--- config.mk ---
export PLATFORM = ihp-sg13g2
export DESIGN_NAME = if_stage_flat
export DESIGN_NICKNAME = d
export VERILOG_FILES = /design/src/rtl/if_stage_pkg.sv /design/src/rtl/if_stage_if.sv /design/src/rtl/if_stage_if_id_reg.sv /design/src/rtl/if_stage.sv /design/src/flat_wrapper.sv
export SDC_FILE = /design/constraint.sdc
export NUM_CORES = 1
export LEC_CHECK = 0
export BUFFER_PORTS_ARGS = -buffer_cell sg13g2_buf_2
export CORE_ASPECT_RATIO = 1.4
export CORE_MARGIN = 20
export CORE_UTILIZATION = 57
export DETAILED_ROUTE_END_ITERATION = 7
export PLACE_DENSITY = 0.94
export SLEW_MARGIN = 25
export SYNTH_ARGS = -nofsm -noshare
export SYNTH_HDL_FRONTEND = slang
export SYNTH_SLANG_ARGS = --single-unit
--- constraint.sdc ---
create_clock -name clk -period 3.49 [get_ports clk]
set_input_delay 0.349 -clock clk [delete_from_list [all_inputs] [get_ports clk]]
set_output_delay 0.349 -clock clk [all_outputs]
set_load 0.005 [all_outputs]
--- src/rtl/if_stage_pkg.sv ---
// Shared processor constants and types for the instruction-fetch stage.
package if_stage_pkg;

    typedef enum logic [1:0] {
        ST_BOOT = 2'd0,
        ST_RUN  = 2'd1,
        ST_HALT = 2'd2
    } fetch_state_e;

    localparam logic [63:0] PC_STEP    = 64'd4;
    localparam logic [31:0] HALT_WORD  = 32'h0000_0000;
    localparam logic [63:0] PC_ALIGN_M = {{62{1'b1}}, 2'b00};
    localparam logic [31:0] COUNT_MAX  = 32'hFFFF_FFFF;

    // Saturating increment for the capture counter.
    function automatic logic [31:0] sat_inc32(input logic [31:0] v);
        sat_inc32 = (v == COUNT_MAX) ? v : (v + 32'd1);
    endfunction

endpackage

--- src/rtl/if_stage_if.sv ---
// Instruction-memory bus: fetch address out, combinational word back.
interface if_stage_if;
    logic [63:0] busPc;
    logic [31:0] instruction;

    modport master (output busPc, input instruction);
    modport slave  (input busPc, output instruction);
endinterface

--- src/rtl/if_stage_if_id_reg.sv ---
// IF/ID pipeline register with flush > hold > load priority.
module if_id_reg (
    input  logic        clk,
    input  logic        rst_n,
    input  logic        load_i,
    input  logic        hold_i,
    input  logic        flush_i,
    input  logic [63:0] pc_i,
    input  logic [31:0] instr_i,
    output logic [63:0] pc_o,
    output logic [31:0] instr_o,
    output logic        valid_o
);

    logic [63:0] pc_d, pc_q;
    logic [31:0] instr_d, instr_q;
    logic        valid_d, valid_q;

    // Next-state selection; a flush only drops valid, payload is kept.
    always_comb begin
        pc_d    = pc_q;
        instr_d = instr_q;
        valid_d = valid_q;
        if (flush_i) begin
            valid_d = 1'b0;
        end else if (hold_i) begin
            pc_d    = pc_q;
            instr_d = instr_q;
            valid_d = valid_q;
        end else if (load_i) begin
            pc_d    = pc_i;
            instr_d = instr_i;
            valid_d = 1'b1;
        end else begin
            valid_d = valid_q;
        end
    end

    // Register storage with asynchronous clear.
    always_ff @(posedge clk or negedge rst_n) begin
        if (!rst_n) begin
            pc_q    <= 64'h0;
            instr_q <= 32'h0;
            valid_q <= 1'b0;
        end else begin
            pc_q    <= pc_d;
            instr_q <= instr_d;
            valid_q <= valid_d;
        end
    end

    assign pc_o    = pc_q;
    assign instr_o = instr_q;
    assign valid_o = valid_q;

endmodule

--- src/rtl/if_stage.sv ---
// Instruction fetch stage: PC sequencing, BOOT/RUN/HALT control, IF/ID capture.
module if_stage
    import if_stage_pkg::*;
#(
    parameter logic [63:0] RESET_PC     = 64'h0,
    parameter bit          HALT_ON_ZERO = 1'b1
) (
    input  logic          clk,
    input  logic          rst_n,
    if_stage_if.master    imem,
    input  logic          stall,
    input  logic          redirect,
    input  logic [63:0]   redirect_pc,
    output logic [63:0]   if_id_pc,
    output logic [31:0]   if_id_instr,
    output logic          if_id_valid,
    output logic          halted,
    output logic [31:0]   fetch_count
);

    fetch_state_e state_d, state_q;
    logic [63:0]  pc_d, pc_q;
    logic [31:0]  cnt_d, cnt_q;
    logic         halted_d, halted_q;
    logic         id_load_s, id_hold_s, id_flush_s;
    logic         word_halts_s;

    assign word_halts_s = HALT_ON_ZERO && (imem.instruction == HALT_WORD);

    // Next-state and IF/ID control: redirect beats stall beats state action.
    always_comb begin
        state_d    = state_q;
        pc_d       = pc_q;
        cnt_d      = cnt_q;
        id_load_s  = 1'b0;
        id_hold_s  = 1'b0;
        id_flush_s = 1'b0;
        if (redirect) begin
            pc_d       = redirect_pc & PC_ALIGN_M;
            id_flush_s = 1'b1;
            state_d    = ST_RUN;
        end else if (stall) begin
            id_hold_s  = 1'b1;
        end else begin
            case (state_q)
                ST_BOOT: begin
                    id_flush_s = 1'b1;
                    state_d    = ST_RUN;
                end
                ST_RUN: begin
                    if (word_halts_s) begin
                        id_flush_s = 1'b1;
                        state_d    = ST_HALT;
                    end else begin
                        id_load_s  = 1'b1;
                        pc_d       = pc_q + PC_STEP;
                        cnt_d      = sat_inc32(cnt_q);
                    end
                end
                ST_HALT: begin
                    id_flush_s = 1'b1;
                end
                default: begin
                    id_flush_s = 1'b1;
                    state_d    = ST_BOOT;
                end
            endcase
        end
        halted_d = (state_d == ST_HALT);
    end

    // Control and PC state registers.
    always_ff @(posedge clk or negedge rst_n) begin
        if (!rst_n) begin
            state_q  <= ST_BOOT;
            pc_q     <= RESET_PC & PC_ALIGN_M;
            cnt_q    <= 32'h0;
            halted_q <= 1'b0;
        end else begin
            state_q  <= state_d;
            pc_q     <= pc_d;
            cnt_q    <= cnt_d;
            halted_q <= halted_d;
        end
    end

    if_id_reg u_if_id_reg (
        .clk     (clk),
        .rst_n   (rst_n),
        .load_i  (id_load_s),
        .hold_i  (id_hold_s),
        .flush_i (id_flush_s),
        .pc_i    (pc_q),
        .instr_i (imem.instruction),
        .pc_o    (if_id_pc),
        .instr_o (if_id_instr),
        .valid_o (if_id_valid)
    );

    assign imem.busPc  = pc_q;
    assign halted      = halted_q;
    assign fetch_count = cnt_q;

endmodule

--- src/flat_wrapper.sv ---
// flat-port wrapper written by rule: the top's interface ports become plain ports
module if_stage_flat import if_stage_pkg::*;
#(
    parameter logic [63:0] RESET_PC     = 64'h0,
    parameter bit          HALT_ON_ZERO = 1'b1
)
  (clk, rst_n, stall, redirect, redirect_pc, if_id_pc, if_id_instr, if_id_valid, halted, fetch_count, imem_busPc, imem_instruction);
  if_stage_if imem_i ();
  input  logic clk;
  input  logic rst_n;
  input  logic stall;
  input  logic redirect;
  input  logic [63:0] redirect_pc;
  output logic [63:0] if_id_pc;
  output logic [31:0] if_id_instr;
  output logic if_id_valid;
  output logic halted;
  output logic [31:0] fetch_count;
  output wire logic [$bits(imem_i.busPc)-1:0] imem_busPc;
  input wire logic [$bits(imem_i.instruction)-1:0] imem_instruction;
  assign imem_busPc = imem_i.busPc;
  assign imem_i.instruction = imem_instruction;
  if_stage #(.RESET_PC(RESET_PC), .HALT_ON_ZERO(HALT_ON_ZERO)) u_core (.clk(clk), .rst_n(rst_n), .imem(imem_i), .stall(stall), .redirect(redirect), .redirect_pc(redirect_pc), .if_id_pc(if_id_pc), .if_id_instr(if_id_instr), .if_id_valid(if_id_valid), .halted(halted), .fetch_count(fetch_count));
endmodule
== After elaboration in Yosys (flattened, before gate mapping) ==
Cells that the tools add are included.

* $add $sub $neg: 2
* Equality and inequality tests: 7
* Multiplexer cells: 21
* Bitwise gates (word level): 6
* Reductions and logical operators: 8

{| class="wikitable"
|+ Operators with widths
! operator !! number
|-
| 2-to-1 mux 64 bit || 4
|-
| adder 64 x 3 -> 64 bit (second input constant) || 1
|-
| adder 32 x 1 -> 32 bit (second input constant) || 1
|-
| == test 32 bit (second input constant) || 1
|-
| zero test 32 bit || 1
|-
| 2-to-1 mux 1 bit || 13
|-
| 2-to-1 mux 2 bit || 3
|-
| NOT 1 bit || 6
|-
| one-hot mux 2 bit (3 select lines) || 1
|-
| AND reduction 3 bit || 2
|-
| AND reduction 5 bit || 1
|-
| == test 2 bit (second input constant) || 2
|-
| != test 2 bit (second input constant) || 2
|-
| nonzero test 2 bit || 2
|-
| == test 2 x 1 -> 1 bit (second input constant) || 1
|-
| zero test 2 bit || 1
|-
| != test 2 x 1 -> 1 bit (second input constant) || 1
|-
| AND reduction 2 bit || 1
|}

* Register bits after elaboration: 196
* Bits of input ports: 100
* Output and inout bits: 194
* Word-level logic and storage cells: 51

== Depth between registers and ports, before layout ==
Gate-level depths: netlist of run 1.

* Depth after elaboration: 8
* Mapped depth: 9
* Gate-level depth less buffers: 6

== By module ==
A second synthesis of run 1 with hierarchy kept.

* Cells, all modules: 819
* Area, all modules: 16812.2 µm²

{| class="wikitable"
|+ Modules (own cells, without submodules)
! module !! instances !! cells an instance !! area each (µm²) !! sequential area each (µm²)
|-
| if_stage || 1 || 611 || 9899.4 || 4751.9
|-
| if_id_reg || 1 || 208 || 6912.9 || 4751.9
|}

== Worst setup path before layout of run 1 ==
No wires, ideal clock.

* Path type: input -> register
* Start: in imem_instruction[25]
* End: reg u_core.u_if_id_reg.pc_q[33], in the netlist u_core.u_if_id_reg.pc_o[33]
* Setup time: 122 ps
* Arrival: 1418 ps
* Required time: 3368 ps
* Setup slack: 1950 ps
* Cell stages on the path: 7
* Buffers on the path: 3
* Cells stage by stage: nor4_1 -> nand4_1 -> o21ai_1 -> buf_16 -> buf_8 -> buf_2 -> mux2_1

* Word-level cells in the longest chain between the ends: 7
* Elaborated cells between the ends (all ways): 11
* Classes of those cells: 8 x mux; 1 x bitwise; 2 x reduce/logical

{| class="wikitable"
|+ Ends and longest elaborated chain
! element !! line !! RTL
|-
| start, declared || flat_wrapper.sv:20 || <nowiki>input wire logic [$bits(imem_i.instruction)-1:0] imem_instruction;</nowiki>
|-
| zero test 32 bit (*) || if_stage.sv:28 || <nowiki>assign word_halts_s = HALT_ON_ZERO && (imem.instruction == HALT_WORD);</nowiki>
|-
| 2-to-1 mux 1 bit || if_stage.sv:51 || <nowiki>if (word_halts_s) begin</nowiki>
|-
| 2-to-1 mux 1 bit || if_stage.sv:45 || <nowiki>case (state_q)</nowiki>
|-
| 2-to-1 mux 1 bit || if_stage.sv:42 || <nowiki>end else if (stall) begin</nowiki>
|-
| 2-to-1 mux 1 bit || if_stage.sv:38 || <nowiki>if (redirect) begin</nowiki>
|-
| NOT 1 bit (no source line) || - ||
|-
| AND reduction 3 bit (no source line) (*) || - ||
|-
| end signal, assigned || if_stage_if_id_reg.sv:46 || <nowiki>pc_q <= pc_d;</nowiki>
|-
| end, declared || if_stage_if_id_reg.sv:15 || <nowiki>logic [63:0] pc_d, pc_q;</nowiki>
|}

Mark *: on every way between the ends. The rest lies on a longest branch, timed or not.
A chain may end at the register's enable or synchronous reset.

== Worst setup path after layout of run 1 ==
* Start: in imem_instruction[3]
* End: reg u_core.u_if_id_reg.instr_q[21], in the netlist u_core.u_if_id_reg.instr_o[21]

* Word-level cells in the longest chain between the ends: 7
* Elaborated cells between the ends (all ways): 11
* Classes of those cells: 8 x mux; 1 x bitwise; 2 x reduce/logical

{| class="wikitable"
|+ Ends and longest elaborated chain
! element !! line !! RTL
|-
| zero test 32 bit (*) || if_stage.sv:28 ||
|-
| 2-to-1 mux 1 bit || if_stage.sv:51 ||
|-
| 2-to-1 mux 1 bit || if_stage.sv:45 ||
|-
| 2-to-1 mux 1 bit || if_stage.sv:42 ||
|-
| 2-to-1 mux 1 bit || if_stage.sv:38 ||
|-
| NOT 1 bit (no source line) || - ||
|-
| AND reduction 3 bit (no source line) (*) || - ||
|-
| end signal, assigned || if_stage_if_id_reg.sv:47 || <nowiki>instr_q <= instr_d;</nowiki>
|-
| end, declared || if_stage_if_id_reg.sv:16 || <nowiki>logic [31:0] instr_d, instr_q;</nowiki>
|}

Marked as above.

==> results.json, run 1 <==
{
  "crit_slowest_cell": "o21ai_1",
  "num_vias": 8134,
  "power.total_mw": 6.23,
  "outcome": "finished, violations left",
  "metal4_wirelength_um": 2770,
  "drt-pass1-iter-count": 5,
  "overflow": 0,
  "drive_gt1_share_pct": 28.4,
  "cts_max_level": 5,
  "grt_usage_pct": 13.1,
  "cts_tree": "built",
  "globalplace.congestion": 0.621,
  "fin_nets": 1310,
  "die_area_um2": 44500,
  "synth_cell_type_count": 32,
  "portBuffers": 287,
  "cts_inserted_buffers": 49,
  "worstMarginPinSlew_ps": 513,
  "p_per_area_nw_per_um2": 300,
  "cpMostUsedCell": "buf_1",
  "ctsRootBufferMaster": "buf_8",
  "insertion_delay_ps": 370,
  "setup_viol": 0,
  "synth_most_common_cell": "dfrbpq_1",
  "drc": 0,
  "die_y_um": 242,
  "final_antenna_net_count": 0,
  "place.detailed.hpwl_um": 33100,
  "tap_cells": 0,
  "critPathKind": "in -> reg",
  "skew_ps": 11.1,
  "grt_pass1_wl_um": 64500,
  "required_ps": 3740,
  "max_slew_margin_pct": 79.5,
  "synth_area_um2": 16600,
  "cts.path.max_buffers": 3,
  "fmax_ghz": 0.411,
  "final_cells": 1208,
  "worst-endpoint-arrival_ps": 2680,
  "finalMaxSlewViolations": 0,
  "pin_count": 294,
  "synth.area.top_cells": "dfrbpq_1 57%, mux2_1 9.5%, xnor2_1 6.1%",
  "synth_top_area_share_pct": 56.8,
  "period_share_pct": 69.6,
  "grt_pass1_vias": 7784,
  "synth_top_cell_by_area": "dfrbpq_1",
  "ys_ff_latch": 192,
  "violations": "fanout limit",
  "dpl-instance-area_um2": 19300,
  "synthCells": 844,
  "crit_chain": "buf_2 -> nor4_1 -> nand4_1 -> o21ai_1 -> buf_1 -> buf_1 -> buf_1 -> mux2_1",
  "finalCriticalPeriod_ps": 2430,
  "drt-metal2-wl_um": 23600,
  "crit_path_end_kind": "flip-flop",
  "clk_pin_slew_ps": 30,
  "grt_max_degree": 17,
  "max_stage_delay_ps": 550,
  "stdcell_area_um2": 20800,
  "hold_viol": 0,
  "wl_per_cell_um": 36.5,
  "cts_resized": 0,
  "finalSetupTns_ps": 0,
  "metal3_wirelength_um": 17700,
  "cts_setup_buffers": 0,
  "syn_to_final_growth_pct": 25.3,
  "initial_core_util_pct": 58.7,
  "ys.flop_type": "dfrbpq_1",
  "antennaDiodeCount": 0,
  "hold_path_class": "in -> reg",
  "holdWs_ps": 147,
  "crit_path_max_fanout": 7,
  "dieWidth_um": 184,
  "antenna_found_initial": 0,
  "ys_seq_area_share_pct": 56.8,
  "drv_fanout": 1,
  "rsz0062_at_grt": "no",
  "dpl.cell_count": 1159,
  "maxCapViolCount": 0,
  "routed_wl_um": 44100,
  "detailedRoute.firstIterationViolations": 748,
  "cts_num_sinks": 192,
  "rows": 52,
  "yosys-top-cells-count": "192 x dfrbpq_1, 99 x nand2_1, 87 x mux2_1, 70 x xnor2_1, 68 x o21ai_1",
  "cellLeakagePower_nw": 652,
  "max-vdd-ir-drop_mv": 5.45,
  "yosys_warnings": 1,
  "coreArea_um2": 28200,
  "avgSynthCellArea_um2": 19.6,
  "cp-start-kind": "input pin",
  "hold_buffers": 0,
  "avgViaCountPerCell": 6.73
}
through the flow:
stage,setup WS [ps],utilization (%)
finish,1060,73.6
global placement,1080,68.2
CTS,1090,73.6
global route,916,73.6
detailed placement,850,68.2
floorplan,1950,-
registers in the layout (all words and copies together), names as in the netlist:
register / flops
u_core.fetch_count: 32
u_core.halted: 1
u_core.imem.busPc: 62
u_core.state_q: 2
u_core.u_if_id_reg.instr_o: 32
u_core.u_if_id_reg.pc_o: 62
u_core.u_if_id_reg.valid_o: 1
where the power goes:
part / total (mW) / internal, mW / switching [mW]
registers: 3.50 / 3.33 / 0.172
logic: 0.676 / 0.350 / 0.325
clock network: 2.06 / 1.36 / 0.700
total: 6.23 / 5.04 / 1.20
routing by layer:
| metal | GRT usage (%) | share of wire, % | vias up |
|---|---|---|---|
| Metal5 | 0 | 0.027 | - |
| Metal1 | - | - | 3830 |
| Metal4 | 0.637 | 6.3 | 4 |
| Metal3 | 17.5 | 40 | 421 |
| Metal2 | 36.5 | 54 | 3879 |
worst max-delay path, delay by kind of cell:
family,cells,cell delay [ps]
compound gates,1,550
simple gates,2,730
mux,1,230
buf+inv,4,820
logic make-up (layout without fill, tap and decap cells):
| logic type | Yosys count | after routing | synth area share, % |
|---|---|---|---|
| compound gates | 85 | 85 | 4.82 |
| mux | 87 | 87 | 9.53 |
| simple gates | 313 | 313 | 17.6 |
| xor+xnor | 80 | 80 | 7.01 |
| other cells | 1 | 4 | 0.0438 |
| flops | 192 | 192 | 56.8 |
| buf+inv | 86 | 447 | 4.24 |
path summary, 6_finish.rpt:
kind	start	to	slack, ps	depth (start not counted)
min	redirect_pc[32]	u_core.imem.busPc[32]$_DFFE_PN0P_	150	3
max in group asynchronous	rst_n	u_core.imem.busPc[41]$_DFFE_PN0P_	2380	4
min reg2reg	u_core.u_if_id_reg.pc_o[9]$_DFFE_PN0P_	u_core.u_if_id_reg.pc_o[9]$_DFFE_PN0P_	280	2
max reg2reg	u_core.imem.busPc[14]$_DFFE_PN0P_	u_core.imem.busPc[46]$_DFFE_PN0P_	1610	6
min in group asynchronous	rst_n	u_core.fetch_count[23]$_DFFE_PN0P_	440	2
max	imem_instruction[3]	u_core.u_if_id_reg.instr_o[21]$_DFFE_PN0P_	1060	8
cells in the final DEF, fill, tap and decap left out, drive strengths merged:
cell type	count
and2	13
nor3	23
a21oi	7
and4	9
xor2	10
dfrbpq	192
tielo	4
a21o	5
or2	2
nand2b	12
nor4	43
nand4	36
nor2	20
mux2	87
a22oi	5
nor2b	9
inv	24
nand2	99
or4	2
and3	8
xnor2	70
buf	423
nand3b	2
o21ai	68
nand3	35
final cells by class:
type | instances | area [µm²]
inverter | 24 | 131
tie | 4 | 29.0
clock buffer | 49 | 1500
timing repair buffer | 374 | 3240
fill | 1073 | 7450
multi-input combinational | 565 | 6450
sequential | 192 | 9410
Note: power is estimated with default switching activity, not from simulation.
==> inputs of run 2 (changes only) <==
CORE_UTILIZATION = 53   (was 57)
PLACE_DENSITY = 0.89   (was 0.94)
clock period = 2.28 ns   (was 3.49 ns; I/O delays follow)
==> run 2 against run 1 <==
  * The run still ends with fanout limit unresolved
  * Die area up 6.1%
  * Setup slack worse by 790 ps
  * Largest power group unchanged
  * Largest cell class unchanged
  * Critical endpoint is now u_core.u_if_id_reg.instr_o[16]$_DFFE_PN0P_
  * Final cell count up 2.0%
==> results.json, run 2 (same netlist as run 1, synthesis figures left out) <==
{
  "critPathBufInv": 5,
  "avgViaCountPerCell": 6.57,
  "num_vias": 8094,
  "drc": 0,
  "initial_core_util_pct": 54.5,
  "required_ps": 2530,
  "grt_max_degree": 17,
  "insertion_delay_ps": 380,
  "cpMostUsedCell": "buf_2",
  "fin_nets": 1334,
  "portBuffers": 287,
  "critPathKind": "in -> reg",
  "p_per_area_nw_per_um2": 454,
  "worst-endpoint-arrival_ps": 2260,
  "crit_path_max_fanout": 8,
  "drv_fanout": 1,
  "finalMaxSlewViolations": 0,
  "finalCriticalPeriod_ps": 2010,
  "cts.path.max_buffers": 3,
  "tap_cells": 0,
  "rsz0062_at_grt": "no",
  "setup_viol": 0,
  "violations": "fanout limit",
  "dieWidth_um": 189,
  "rows": 54,
  "finalSetupTns_ps": 0,
  "grt_pass1_wl_um": 62300,
  "die_y_um": 249,
  "max-vdd-ir-drop_mv": 11.3,
  "final_core_util_pct": 69.4,
  "cts_num_sinks": 192,
  "syn_to_final_growth_pct": 27.2,
  "hold_path_class": "in -> reg",
  "crit_chain": "dlygate4sd3_1 -> buf_2 -> nor4_1 -> nand4_1 -> o21ai_1 -> buf_2 -> buf_2 -> buf_1 -> mux2_1",
  "die_area_um2": 47200,
  "dpl-instance-area_um2": 19400,
  "ctsRootBufferMaster": "buf_8",
  "wl_per_cell_um": 35.1,
  "outcome": "finished, violations left",
  "cellLeakagePower_nw": 758,
  "crit_path_end_kind": "flip-flop",
  "cts_inserted_buffers": 49,
  "max_stage_delay_ps": 370,
  "mostFrequentLayoutCells": "294 x buf_2, 192 x dfrbpq_1, 99 x nand2_1",
  "hold_viol": 0,
  "cts_max_level": 5,
  "grt_pass1_vias": 7883,
  "skew_ps": 19.4,
  "fmax_ghz": 0.496,
  "stdcell_area_um2": 21100,
  "antenna_found_initial": 0,
  "metal4_wirelength_um": 2560,
  "crit_slowest_cell": "dlygate4sd3_1",
  "final_common_cell": "buf_2",
  "coreArea_um2": 30400,
  "grt_usage_pct": 11.8,
  "worstMarginPinSlew_ps": 477,
  "place.detailed.hpwl_um": 32300,
  "power.total_mw": 9.57,
  "antennaDiodeCount": 0,
  "maxCapViolCount": 0,
  "clk_pin_slew_ps": 30,
  "overflow": 0,
  "drt-metal2-wl_um": 23000,
  "globalplace.congestion": 0.610,
  "detailedRoute.firstIterationViolations": 598,
  "critical_path.top_delay_family": "buffers and inverters",
  "max_slew_margin_pct": 81.0,
  "cts_setup_buffers": 0,
  "pin_count": 294,
  "cp-start-kind": "input pin",
  "routed_wl_um": 43300,
  "cts_tree": "built",
  "metal3_wirelength_um": 17700,
  "drive_gt1_share_pct": 28.5,
  "period_share_pct": 88.4,
  "drt-pass1-iter-count": 4,
  "final_antenna_net_count": 0
}
## run 2: cell types whose count changed in the layout (fill, tap and decap cells not counted), sizes merged
cell | before | now
buf | 423 | 434
dlygate4sd3 | 0 | 13
## run 2: final timing paths
| path | from | slack, ps | depth (start not counted) | to |
|---|---|---|---|---|
| worst max-delay path | imem_instruction[23] | 270 | 9 | u_core.u_if_id_reg.instr_o[16]$_DFFE_PN0P_ |
| worst min-delay path | redirect_pc[44] | 30 | 3 | u_core.imem.busPc[44]$_DFFE_PN0P_ |
| worst max register to register | u_core.imem.busPc[43]$_DFFE_PN0P_ | 460 | 6 | u_core.imem.busPc[51]$_DFFE_PN0P_ |
| worst min register to register | u_core.u_if_id_reg.pc_o[5]$_DFFE_PN0P_ | 280 | 2 | u_core.u_if_id_reg.pc_o[5]$_DFFE_PN0P_ |
| max in group asynchronous | rst_n | 1410 | 4 | u_core.u_if_id_reg.pc_o[54]$_DFFE_PN0P_ |
| min in group asynchronous | rst_n | 140 | 1 | u_core.imem.busPc[26]$_DFFE_PN0P_ |
## run 2: what timing repair did
action / in CTS / in global routing
gates resized for setup: 0 / 0
hold buffers: 2 / 11
hold endpoints to repair: 2 / 11
## run 2: per-stage QoR
stage	hold WS [ps]	setup WS, ps	cells
detailed placement	278	331	1170
finish	25.2	265	1232
floorplan	270	849	847
CTS	1.16	474	1221
global placement	272	384	1170
global route	1.50	197	1232
## run 2: final cells by class
| type | instances | area [µm²] |
|---|---|---|
| clock buffer | 49 | 1500 |
| fill | 1297 | 9300 |
| inverter | 24 | 131 |
| multi-input combinational | 565 | 6450 |
| sequential | 192 | 9410 |
| tie | 4 | 29.0 |
| timing repair buffer | 398 | 3550 |
## run 2: worst register-to-register path: stages (launching register included)
cell	delay, ps
dfrbpq_1	250
and4_1	290
nand4_1	210
or4_1	310
nor4_2	310
mux2_1	230
a21o_1	100
## run 2: power breakdown
| part | switching, mW | internal [mW] |
|---|---|---|
| sequential | 0.257 | 5.09 |
| clock | 1.10 | 2.08 |
| combinational | 0.494 | 0.553 |
## run 2: routing by layer
metal,vias to the layer above,part of all wire [%],track usage [%]
Metal3,355,41,16.6
Metal4,2,5.9,0.777
Metal5,-,0.079,0
Metal1,3884,-,-
Metal2,3853,53,31.8
